**config.mk**
```make
export PLATFORM = ihp-sg13g2
export DESIGN_NAME = fetch_pc_ctrl
export DESIGN_NICKNAME = d
export VERILOG_FILES = /design/src/rtl/fetch_pkg.sv /design/src/rtl/fetch_pc_ctrl.sv
export SDC_FILE = /design/constraint.sdc
export NUM_CORES = 1
export LEC_CHECK = 0
export BUFFER_PORTS_ARGS = -buffer_cell sg13g2_buf_2
export CAP_MARGIN = 20
export CORE_MARGIN = 25
export CORE_UTILIZATION = 25
export CTS_CLUSTER_DIAMETER = 30
export DETAILED_ROUTE_END_ITERATION = 10
export PLACE_DENSITY_LB_ADDON = 0.15
export SLEW_MARGIN = 20
export SYNTH_ARGS = -nofsm -noshare
export SYNTH_HDL_FRONTEND = slang
export SYNTH_SLANG_ARGS = --single-unit
```
**constraint.sdc**
```tcl
create_clock -name clock -period 1.8 [get_ports clock]
set_input_delay 0.36 -clock clock [delete_from_list [all_inputs] [get_ports clock]]
set_output_delay 0.36 -clock clock [all_outputs]
set_load 0.01 [all_outputs]
```
**src/rtl/fetch_pkg.sv**
```systemverilog
// Shared fetch-stage definitions: PC controller state encoding and PC arithmetic constants.
package fetch_pkg;

  typedef enum logic [1:0] {
    RUN   = 2'd0,
    FLUSH = 2'd1,
    HALT  = 2'd2
  } fetch_state_e;

  localparam int unsigned PC_W = 16;
  localparam logic [PC_W-1:0] PC_INC = 16'd1;

endpackage

```
**src/rtl/fetch_pc_ctrl.sv**
```systemverilog
// Fetch PC controller: sequential increment, stall hold, branch redirect with IF flush, halt.
// Optional redirect counter port enabled by FETCH_PC_CTRL_REDIRECT_CNT_EN.
module fetch_pc_ctrl
  import fetch_pkg::*;
#(
  parameter int unsigned FLUSH_CYCLES = 2
) (
  input  logic            clock,
  input  logic            reset,
  input  logic [PC_W-1:0] pc_cur,
  input  logic            stall,
  input  logic            branch_taken,
  input  logic [PC_W-1:0] branch_target,
  input  logic            halt,
  output logic [PC_W-1:0] pc_next,
  output logic            pc_write,
  output logic            if_flush,
`ifdef FETCH_PC_CTRL_REDIRECT_CNT_EN
  output logic [15:0]     redirect_count,
`endif
  output logic            halted
);

  localparam logic [1:0] FLUSH_RELOAD = 2'(FLUSH_CYCLES - 1);

  fetch_state_e state_q, state_d;
  logic [1:0]   cnt_q, cnt_d;
  logic         halted_q, halted_d;
  logic         redirect;

  always_comb begin
    state_d  = state_q;
    cnt_d    = cnt_q;
    pc_next  = pc_cur;
    pc_write = 1'b0;
    if_flush = 1'b0;
    redirect = 1'b0;
    if (reset) begin
      state_d  = RUN;
      cnt_d    = '0;
      pc_next  = '0;
      if_flush = 1'b1;
    end else begin
      unique case (state_q)
        RUN: begin
          if (branch_taken) begin
            redirect = 1'b1;
          end else if (halt) begin
            state_d = HALT;
          end else if (!stall) begin
            pc_next  = pc_cur + PC_INC;
            pc_write = 1'b1;
          end
        end
        FLUSH: begin
          if (branch_taken) begin
            redirect = 1'b1;
          end else begin
            pc_next  = pc_cur + PC_INC;
            pc_write = 1'b1;
            if_flush = 1'b1;
            // cnt_q counts flush cycles still owed, including this one.
            if (cnt_q <= 2'd1) begin
              state_d = RUN;
              cnt_d   = '0;
            end else begin
              cnt_d = cnt_q - 2'd1;
            end
          end
        end
        HALT: ;
        default: state_d = RUN;
      endcase

      // The redirect cycle itself is the first flush cycle.
      if (redirect) begin
        pc_next  = branch_target;
        pc_write = 1'b1;
        if_flush = 1'b1;
        if (FLUSH_CYCLES > 1) begin
          state_d = FLUSH;
          cnt_d   = FLUSH_RELOAD;
        end else begin
          state_d = RUN;
          cnt_d   = '0;
        end
      end
    end
    halted_d = (state_d == HALT);
  end

  always_ff @(posedge clock) begin
    state_q  <= state_d;
    cnt_q    <= cnt_d;
    halted_q <= halted_d;
  end

  assign halted = halted_q & ~reset;

`ifdef FETCH_PC_CTRL_REDIRECT_CNT_EN
  logic [15:0] redirect_count_q, redirect_count_d;

  always_comb begin
    redirect_count_d = redirect_count_q;
    if (reset) begin
      redirect_count_d = '0;
    end else if (redirect && (redirect_count_q != '1)) begin
      redirect_count_d = redirect_count_q + 16'd1;
    end
  end

  always_ff @(posedge clock) begin
    redirect_count_q <= redirect_count_d;
  end

  assign redirect_count = redirect_count_q;
`endif

endmodule
```
Word-level counts from Yosys, hierarchy flattened
Index checks and enable logic that the tools add are counted.
- bits in registers: 5
- input port bits: 37
- output and inout port bits: 19
- logic and storage cells: 51
- $add $sub $neg: 2
- order comparisons: 1
- equal/unequal tests: 4
- mux-type cells: 31
- bitwise gates (word level): 3
- reduce and logical (&&, ||, !) cells: 6
- operators with widths (cell ; number):
    $mux 16 ; 6
    $pmux 16 s2 ; 1
    $add 16x1->16 const B ; 1
    $mux 1 ; 15
    $mux 2 ; 7
    $pmux 2 s3 ; 1
    $eq 2x2->1 const B ; 2
    $reduce_and 2->1 ; 2
    $reduce_or 2->1 ; 2
    $eq 2x1->1 const B ; 1
    $le 2x1->1 const B ; 1
    $logic_not 2->1 ; 1
    $ne 2x1->1 const B ; 1
    $not 1->1 ; 2
    $pmux 1 s2 ; 1
    $reduce_bool 2->1 ; 1
    $sub 2x1->2 const B ; 1
    $and 1x1->1 ; 1

Logic depth before layout (Yosys ltp)
Gate-level depths: netlist (run 1).
- depth after elaboration: 7
- depth in mapped cells: 7
- gate-level depth less buffers: 5

Least setup slack after synthesis (run 1)
OpenSTA, ideal clock, no wires.
- path kind: input -> output
- start: in pc_cur[5]
- end: out pc_next[15]
- arrival time: 1034 ps
- required time: 1440 ps
- setup slack: 406 ps
- stages: 6
- path buffers: 1
- cells stage by stage: and3_1 > nand4_1 > buf_4 > nor4_2 > xnor2_1 > a21oi_1
- longest elaborated chain between the ends: 7
- elaborated cells on any way between the ends: 8
- those cells by class: add/sub (1); mux (7)
- ends and longest elaborated chain (item ; RTL line ; source):
    from (decl) ; fetch_pc_ctrl.sv:10 ; input logic [PC_W-1:0] pc_cur,
    $add 16x1->16 * ; fetch_pc_ctrl.sv:51, fetch_pc_ctrl.sv:59 ;
    $mux 16 ; fetch_pc_ctrl.sv:50 ; end else if (!stall) begin
    $mux 16 ; fetch_pc_ctrl.sv:48 ; end else if (halt) begin
    $mux 16 ; fetch_pc_ctrl.sv:46 ; if (branch_taken) begin
    $pmux 16 s2 * ; fetch_pc_ctrl.sv:44 ; unique case (state_q)
    $mux 16 * ; fetch_pc_ctrl.sv:76 ; if (redirect) begin
    $mux 16 * ; fetch_pc_ctrl.sv:38 ; if (reset) begin
    to (decl) ; fetch_pc_ctrl.sv:15 ; output logic [PC_W-1:0] pc_next,
Every way passes the cells marked *; elsewhere a longest branch is shown, timed or not.

Worst setup path after layout (run 1)
- start: in pc_cur[3]
- end: out pc_next[14]
The elaborated chain is that of the path after synthesis.

==> results of run 1 <==
-- synthesized netlist by cell type --
cell	n	share of area (%)
and2_1	2	1.3
dfrbpq_1	4	14
tiehi	1	0.51
nand2_1	20	10
nor4_1	2	1.5
a21o_1	1	0.89
buf_1	1	0.51
a21oi_1	4	2.5
a22oi_1	1	0.76
nor3_1	8	5.1
or2_1	1	0.63
nand3_1	4	2.5
inv_1	7	2.7
nand4_1	4	3.0
buf_4	4	4.1
nor4_2	8	12
inv_2	2	1.0
buf_2	2	1.3
and3_1	3	2.7
nor2_1	6	3.0
xnor2_1	15	15
nor2_2	2	1.5
nor2b_1	1	0.63
o21ai_1	20	13
-- stage by stage --
step | hold WS [ns] | util [%] | power [uW]
global placement | 0.295 | 36.7 | 269
floorplan | 0.270 | - | 195
CTS | 0.308 | 37.5 | 356
finish | 0.307 | 37.5 | 353
detailed placement | 0.299 | 36.7 | 271
global route | 0.321 | 37.5 | 379
-- cells in the final DEF, fill, tap and decap left out, types with 2 or more instances in the layout --
cell type,n
buf_1,8
inv_1,7
buf_4,4
nor4_2,8
nor4_1,2
nor2_2,2
nand4_1,4
nor2_1,6
buf_2,56
o21ai_1,20
and2_1,2
and3_1,3
inv_2,2
nor3_1,8
xnor2_1,15
dfrbpq_1,4
nand2_1,20
nand3_1,4
a21oi_1,4
tiehi,4
-- worst max-delay path, stage by stage --
cell and delay [ns]:
buf_2 0.08, and3_1 0.13, nand4_1 0.11, buf_1 0.18
nor4_2 0.17, xnor2_1 0.12, o21ai_1 0.07, buf_2 0.10
-- worst max-delay path by stage --
stage                          from  slack [ns]     endpoint
final                     pc_cur[3]        0.13  pc_next[14]
after global routing      pc_cur[3]        0.03  pc_next[13]
after floorplan           pc_cur[5]        0.41  pc_next[15]
after detailed placement  pc_cur[4]        0.11  pc_next[14]
after CTS                 pc_cur[4]        0.11  pc_next[14]
after global placement    pc_cur[4]        0.14   pc_next[8]
-- cell families (layout without fill, tap and decap cells) --
| logic type | count (synthesis) | count (layout) |
|---|---|---|
| and+or+nand+nor | 61 | 61 |
| xor gates and xnor gates | 15 | 15 |
| DFF | 4 | 4 |
| other | 1 | 4 |
| buffers and inverters | 16 | 78 |
| AOI/OAI and AO/OA | 26 | 26 |
-- registers in the layout (all words and copies together) (netlist names) --
name and count:
cnt_q 2, state_q 2
-- per-layer routing --
metal,part of all wire [%],vias up,track usage [%]
Metal5,0,-,0
Metal4,0.62,0,0
Metal3,48,4,6.45
Metal2,51,430,9.12
Metal1,-,553,-
-- power by group through the flow --
| stage | registers (uW) | logic (uW) | clock network, uW |
|---|---|---|---|
| after floorplan | 128 | 67.2 | 0 |
| after global placement | 129 | 140 | 0 |
| after detailed placement | 129 | 142 | 0 |
| after CTS | 128 | 143 | 85.6 |
| after global routing | 128 | 157 | 94.3 |
| final | 128 | 140 | 84.7 |
-- area by class of cell --
type	instances	area, sq um	share of cell area (%)
Clock buffer	3	43.5	2.16
Inverter	9	52.6	2.61
Multi-Input combinational cell	102	1090	54.1
Sequential cell	4	196	9.71
Tie cell	4	29.0	1.44
Timing Repair Buffer	66	604	29.9
==> impl_metrics.ini, run 1 <==
[sta]
report.final.slew_viol_count = 0
post-route-period-util_pct = 92.9
number_of_max_fanout_violations_in_the_final_report = 0
worst_pin_slew_ns = 0.208
fin_worst_skew_ns = 0.00208
timing.setup.tns_ns = 0
max_slew_margin_pct = 91.7
minimum_clock_period_after_layout_ns = 1.67
report.final.hold_viol_count = 0
fin_ws_ns = 0.127
timing.fmax_mhz = 598
rsz_0062_raised_after_global_routing = no
setup_viol = 0

[synth]
area_of_the_mapped_netlist_sq_um = 1430
post_synth_inst_count = 123
post_synth_and_or_nand_nor_area_fraction_pct = 44.2
compound_cell_area_share_of_the_yosys_netlist_pct = 16.9
combinational_family_with_the_most_area_after_synthesis = simple AND/OR/NAND/NOR gates
synth.yosys.seq_area_share_pct = 13.7
synth.yosys.warnings = 1
synth_cell_type_count = 24
yosys_register_bits = 4
synthXorXnorAreaFrac_pct = 15.2
avgSynthCellArea_sq_um = 11.6
synth.area.mux_share_pct = 0

[floorplan]
std_cell_rows = 19
initial_core_util_pct = 26.6
tap_cells = 0
core_area_sq_um = 5380
ioPinCount = 56
chipHeight_um = 126
die_w_um = 126
floorplan.die_area_sq_um = 15800

[critical_path]
setup.worst_path.end_class = primary output
regToRegStartpoint = state_q[1]$_DFF_P_
worst_r2r_dst = state_q[1]$_DFF_P_
r2r_slack_ns = 0.99
critical_path_peak_fanout = 7
worstSetupStartpointType = input port
worst-endpoint-arrival_ns = 1.31
criticalPathCategory = input port to primary output
critical_path_required_ns = 1.44
r2r.worst_path.cells = 5

[clock_network]
htree_levels = 1
clockBufferDepth = 2
cts_tree = built
cts_inserted_buffers = 3
clk_latency_ns = 0.15
clk_pin_slew_ns = 0.03
cts_resized = 0
postCtsSetupBuffers = 0
clock_tree.root_cell = buf_4
clock_tree_sinks = 4
cts_hold_buffers = 0

[route]
firstDrtPassIters = 3
detailroute.wirelength.metal3_um = 2170
detail_route.iter0.violations = 32
wirelength_um = 4530
avgRoutedWirePerCell_um = 24.1
drcViolationCount = 0
route.vias.total = 987
metal2_length_um = 2330
metal4WireLength_um = 28
post_route_antenna_net_violation_count = 0
drt-vias-per-instance = 5.25

[pwr]
worst_ir_drop_vdd_mv = 2.58
p_seq_share_pct = 36.2
power.combinational.fraction_pct = 39.8
power.clock.fraction_pct = 24.0
sw_frac_of_total_pct = 29.1
power.leakage_uw = 0.216
power.internal_uw = 250
power_density_nw_per_um2 = 175
power.switching_uw = 103

[worst_hold_path]
worst_hold_path.num_cells = 1
min_delay_worst_endpoint = cnt_q[1]$_SDFFE_PP0P_
hold_crit_path_type = flop to flop
hp-start = cnt_q[1]$_SDFFE_PP0P_

[final_layout]
share_of_cells_above_drive_strength_1_pct = 38.8
antenna-diode-count = 0
nets = 227
fillers = 376
layout.cells.non_filler = 188
area_growth_syn_to_layout_pct = 40.9
final_area_sq_um = 2020

[grt]
grt_antenna_before_repair = 0
grt.overflow.total = 0
grt_start_max_net_pins = 9
overall_global_routing_usage_pct = 3.82
first_global_vias = 1062
grt_first_pass_wirelength_um = 6700

[place]
hpwl_after_detailed_placement_um = 4030
place_inst = 185
placed_area_sq_um = 1970
dpl_worst_slack_ns = 0.113
io_buffers = 55
routabilityCongestion = 0.562

[flow_run]
timing.max_cap.violations = 0

[outcome]
run_status = finished clean
Power figures use the tool's default switching activity.
==> inputs of run 2 (changes only) <==
- BUFFER_PORTS_ARGS: -buffer_cell sg13g2_buf_2 -> -buffer_cell sg13g2_buf_1
==> impl_metrics.ini, run 2 (synthesis gave the netlist of run 1 again) <==
[final_layout]
layout.cells.most_common = buf_1
share_of_cells_above_drive_strength_1_pct = 10.1
fillers = 400
nets = 227
post-route-util_pct = 35.7
area_growth_syn_to_layout_pct = 34.1
layout_top_registers = cnt_q (2), state_q (2)
mostFrequentLayoutCells = 62 x buf_1, 20 x nand2_1, 20 x o21ai_1
final_area_sq_um = 1920
antenna-diode-count = 0
layout.cells.non_filler = 188

[critical_path]
timing.critical_path.slowest_cell_delay_ns = 0.15
setup.worst_path.end_class = primary output
worstSetupStartpointType = input port
worst_setup_path_endpoint = pc_next[3]
timing.critical_path.max_delay_family = buffers and inverters
critical_path_required_ns = 1.44
critical_path.cell_chain = buf_1, inv_2, nand3_1, buf_2, buf_1, nor3_1, xnor2_1, o21ai_1, buf_1
worst_r2r_dst = state_q[1]$_DFF_P_
crit_start = branch_taken
worst_path_most_repeated_cell = buf_1
path_depth = 9
critical_path_peak_fanout = 6
r2r_slack_ns = 0.93
crit_slowest_cell = nor3_1
cp_num_buf_inv = 5
criticalPathCategory = input port to primary output
regToRegStartpoint = state_q[1]$_DFF_P_
worst-endpoint-arrival_ns = 1.31
r2r.worst_path.cells = 5

[route]
drcViolationCount = 0
post_route_antenna_net_violation_count = 0
avgRoutedWirePerCell_um = 23.8
wirelength_um = 4470
detail_route.iter0.violations = 59
firstDrtPassIters = 4
drt-vias-per-instance = 5.21
route.vias.total = 979

[clock_network]
clock_tree.root_cell = buf_4
clk_pin_slew_ns = 0.03
cts_tree = built
postCtsSetupBuffers = 0
clock_tree_sinks = 4
htree_levels = 1
clockBufferDepth = 2
clk_latency_ns = 0.15
cts_inserted_buffers = 3

[floorplan]
initial_core_util_pct = 26.6
floorplan.die_area_sq_um = 15800
die_w_um = 126
ioPinCount = 56
tap_cells = 0
chipHeight_um = 126
core_area_sq_um = 5380
std_cell_rows = 19

[sta]
fin_worst_skew_ns = 0.000832
setup_viol = 0
max_slew_margin_pct = 91.4
rsz_0062_raised_after_global_routing = no
timing.fmax_mhz = 598
minimum_clock_period_after_layout_ns = 1.67
timing.setup.tns_ns = 0
worst_pin_slew_ns = 0.216
number_of_max_fanout_violations_in_the_final_report = 0
post-route-period-util_pct = 92.9
report.final.hold_viol_count = 0
report.final.slew_viol_count = 0

[flow_run]
timing.max_cap.violations = 0

[grt]
grt_start_max_net_pins = 9
grt.overflow.total = 0
first_global_vias = 1029
grt_antenna_before_repair = 0
grt_first_pass_wirelength_um = 6650
overall_global_routing_usage_pct = 3.84

[pwr]
power_density_nw_per_um2 = 176
power_uw = 338
power.leakage_uw = 0.214
worst_ir_drop_vdd_mv = 1.80

[place]
routabilityCongestion = 0.551
hpwl_after_detailed_placement_um = 3960
placed_area_sq_um = 1870
place_inst = 185
io_buffers = 55

[worst_hold_path]
hold_crit_path_type = flop to flop
worst_hold_path.num_cells = 1

[outcome]
run_status = finished clean
-- run 2: metrics by stage --
step | worst slack, ns | hold WS [ns]
after CTS | 0.0781 | 0.302
after floorplan | 0.406 | 0.270
after global placement | 0.106 | 0.296
final | 0.127 | 0.300
after global routing | 0.00316 | 0.318
after detailed placement | 0.0818 | 0.294
-- run 2: area by class of cell --
class	count	area (sq um)	area share, %
clock buffer	3	43.5	2.27
multi-input combinational	102	1090	56.9
timing repair buffer	66	506	26.4
inverter	9	52.6	2.74
tie	4	29.0	1.51
sequential	4	196	10.2
-- run 2: how the worst min path moves through the flow --
| stage | from | to | slack [ns] |
|---|---|---|---|
| after floorplan | cnt_q[1]$_SDFFE_PP0P_ | cnt_q[1]$_SDFFE_PP0P_ | 0.27 |
| after global placement | cnt_q[1]$_SDFFE_PP0P_ | cnt_q[1]$_SDFFE_PP0P_ | 0.30 |
| after detailed placement | cnt_q[1]$_SDFFE_PP0P_ | cnt_q[1]$_SDFFE_PP0P_ | 0.29 |
| after CTS | cnt_q[1]$_SDFFE_PP0P_ | cnt_q[1]$_SDFFE_PP0P_ | 0.30 |
| after global routing | cnt_q[1]$_SDFFE_PP0P_ | cnt_q[1]$_SDFFE_PP0P_ | 0.32 |
| final | cnt_q[1]$_SDFFE_PP0P_ | cnt_q[1]$_SDFFE_PP0P_ | 0.30 |
-- run 2: metal layers --
layer   vias up  wire, um  share of wire, %  track usage [%]
Metal1      556         -                 -                -
Metal4        0        27              0.60                0
Metal5        -         0                 0                0
Metal2      411      2390                53             9.42
Metal3       12      2050                46             6.29
-- run 2: timing repair --
item	4_1_cts	5_1_grt
resized for setup	0	2
endpoints found under the setup margin	0	7
hold endpoints to repair	0	0
hold buffers	0	0
-- run 2: power breakdown --
group          switching [uW]  internal, uW
combinational            74.7          50.4
clock                    24.1          60.4
sequential               3.16           125
total                     102           236
==> inputs of run 3 (changes only) <==
- CORE_MARGIN: 25 -> default
- REMOVE_ABC_BUFFERS: default -> 1
==> impl_metrics.ini, run 3 (synthesis gave the netlist of run 1 again) <==
[place]
hpwl_after_detailed_placement_um = 3560
io_buffers = 55
routabilityCongestion = 0.540

[clock_network]
cts_inserted_buffers = 3
clock_tree.root_cell = buf_4
clockBufferDepth = 2
clk_pin_slew_ns = 0.03
htree_levels = 1
clk_latency_ns = 0.16
postCtsSetupBuffers = 0
clock_tree_sinks = 4
cts_tree = built

[final_layout]
antenna-diode-count = 0
area_growth_syn_to_layout_pct = 32.7
layout.cells.most_common = buf_1
nets = 226
fillers = 383
mostFrequentLayoutCells = 63 x buf_1, 20 x nand2_1, 20 x o21ai_1
layout_top_registers = cnt_q (2), state_q (2)
share_of_cells_above_drive_strength_1_pct = 9.09

[grt]
grt_first_pass_wirelength_um = 6470
overall_global_routing_usage_pct = 4.61
grt.overflow.total = 0
first_global_vias = 1057
grt_antenna_before_repair = 0
grt_start_max_net_pins = 9

[floorplan]
die_w_um = 111
ioPinCount = 56
tap_cells = 0
floorplan.die_area_sq_um = 12200
std_cell_rows = 19
initial_core_util_pct = 26.4
chipHeight_um = 111
core_area_sq_um = 5410

[critical_path]
r2r_slack_ns = 0.98
crit_start = branch_taken
criticalPathCategory = input port to primary output
setup.worst_path.end_class = primary output
regToRegStartpoint = state_q[1]$_DFF_P_
worst-endpoint-arrival_ns = 1.32
critical_path_peak_fanout = 8
worstSetupStartpointType = input port
critical_path_required_ns = 1.44

[sta]
timing.setup.tns_ns = 0
fin_worst_skew_ns = 0.00137
worst_pin_slew_ns = 0.181
smallest_hold_slack_ns = 0.297
report.final.hold_viol_count = 0
post-route-period-util_pct = 93.3
report.final.slew_viol_count = 0
max_slew_margin_pct = 92.8
setup_viol = 0
rsz_0062_raised_after_global_routing = no
minimum_clock_period_after_layout_ns = 1.68
number_of_max_fanout_violations_in_the_final_report = 0
timing.fmax_mhz = 595

[route]
wirelength_um = 4000
drcViolationCount = 0
avgRoutedWirePerCell_um = 21.4
firstDrtPassIters = 4
route.vias.total = 963
detail_route.iter0.violations = 36
drt-vias-per-instance = 5.15
post_route_antenna_net_violation_count = 0

[worst_hold_path]
hp-start = cnt_q[1]$_SDFFE_PP0P_
hold_crit_path_type = flop to flop

[flow_run]
timing.max_cap.violations = 0

[pwr]
power_density_nw_per_um2 = 175
power.leakage_uw = 0.222
power_uw = 333
worst_ir_drop_vdd_mv = 0.714

[outcome]
run_status = finished clean
## run 3: per-stage QoR
| stage | util, % | cell area, sq um | setup slack [ns] | instances |
|---|---|---|---|---|
| global placement | 34.2 | 1850 | 0.118 | 184 |
| global route | 35.1 | 1900 | 0.0133 | 187 |
| detailed placement | 34.2 | 1850 | 0.114 | 184 |
| finish | 35.1 | 1900 | 0.120 | 187 |
| CTS | 35.0 | 1890 | 0.109 | 187 |
| floorplan | - | 1370 | 0.112 | 119 |
## run 3: power breakdown
group	switching (uW)	internal [uW]
Combinational	72.3	47.3
Clock	24.8	60.4
Sequential	2.98	125
Total	100	233
## run 3: area by class of cell
| type | instances | area, sq um | share of cell area (%) |
|---|---|---|---|
| inverters | 9 | 52.6 | 2.77 |
| clock buffers | 3 | 43.5 | 2.29 |
| tie cells | 4 | 29.0 | 1.53 |
| multi-input cells | 102 | 1090 | 57.5 |
| repair buffers | 65 | 486 | 25.6 |
| flip-flops and latches | 4 | 196 | 10.3 |
## run 3: worst max-delay path: stages
cell     delay [ns]
buf_1          0.10
inv_2          0.07
nand3_1        0.10
buf_1          0.17
nor4_1         0.20
xnor2_1        0.10
o21ai_1        0.10
buf_1          0.12
## run 3: repair_timing
item                       4_1_cts  5_1_grt
resized for setup                0        1
setup endpoints to repair        0        1
hold buffers                     0        0
## run 3: routing by layer
layer   wire (um)  vias to the layer above  GRT usage [%]  part of all wire [%]
Metal5          0                        -              0                     0
Metal4         14                        0              0                  0.35
Metal3       1680                       10           7.04                    42
Metal2       2310                      403           12.1                    58
Metal1          -                      550              -                     -
## run 3: worst paths after layout
check	end	cells after the start
setup reg to reg	state_q[1]$_DFF_P_	5
setup / recovery	pc_next[10]	8
hold / removal	cnt_q[1]$_SDFFE_PP0P_	1
hold reg to reg	cnt_q[1]$_SDFFE_PP0P_	1
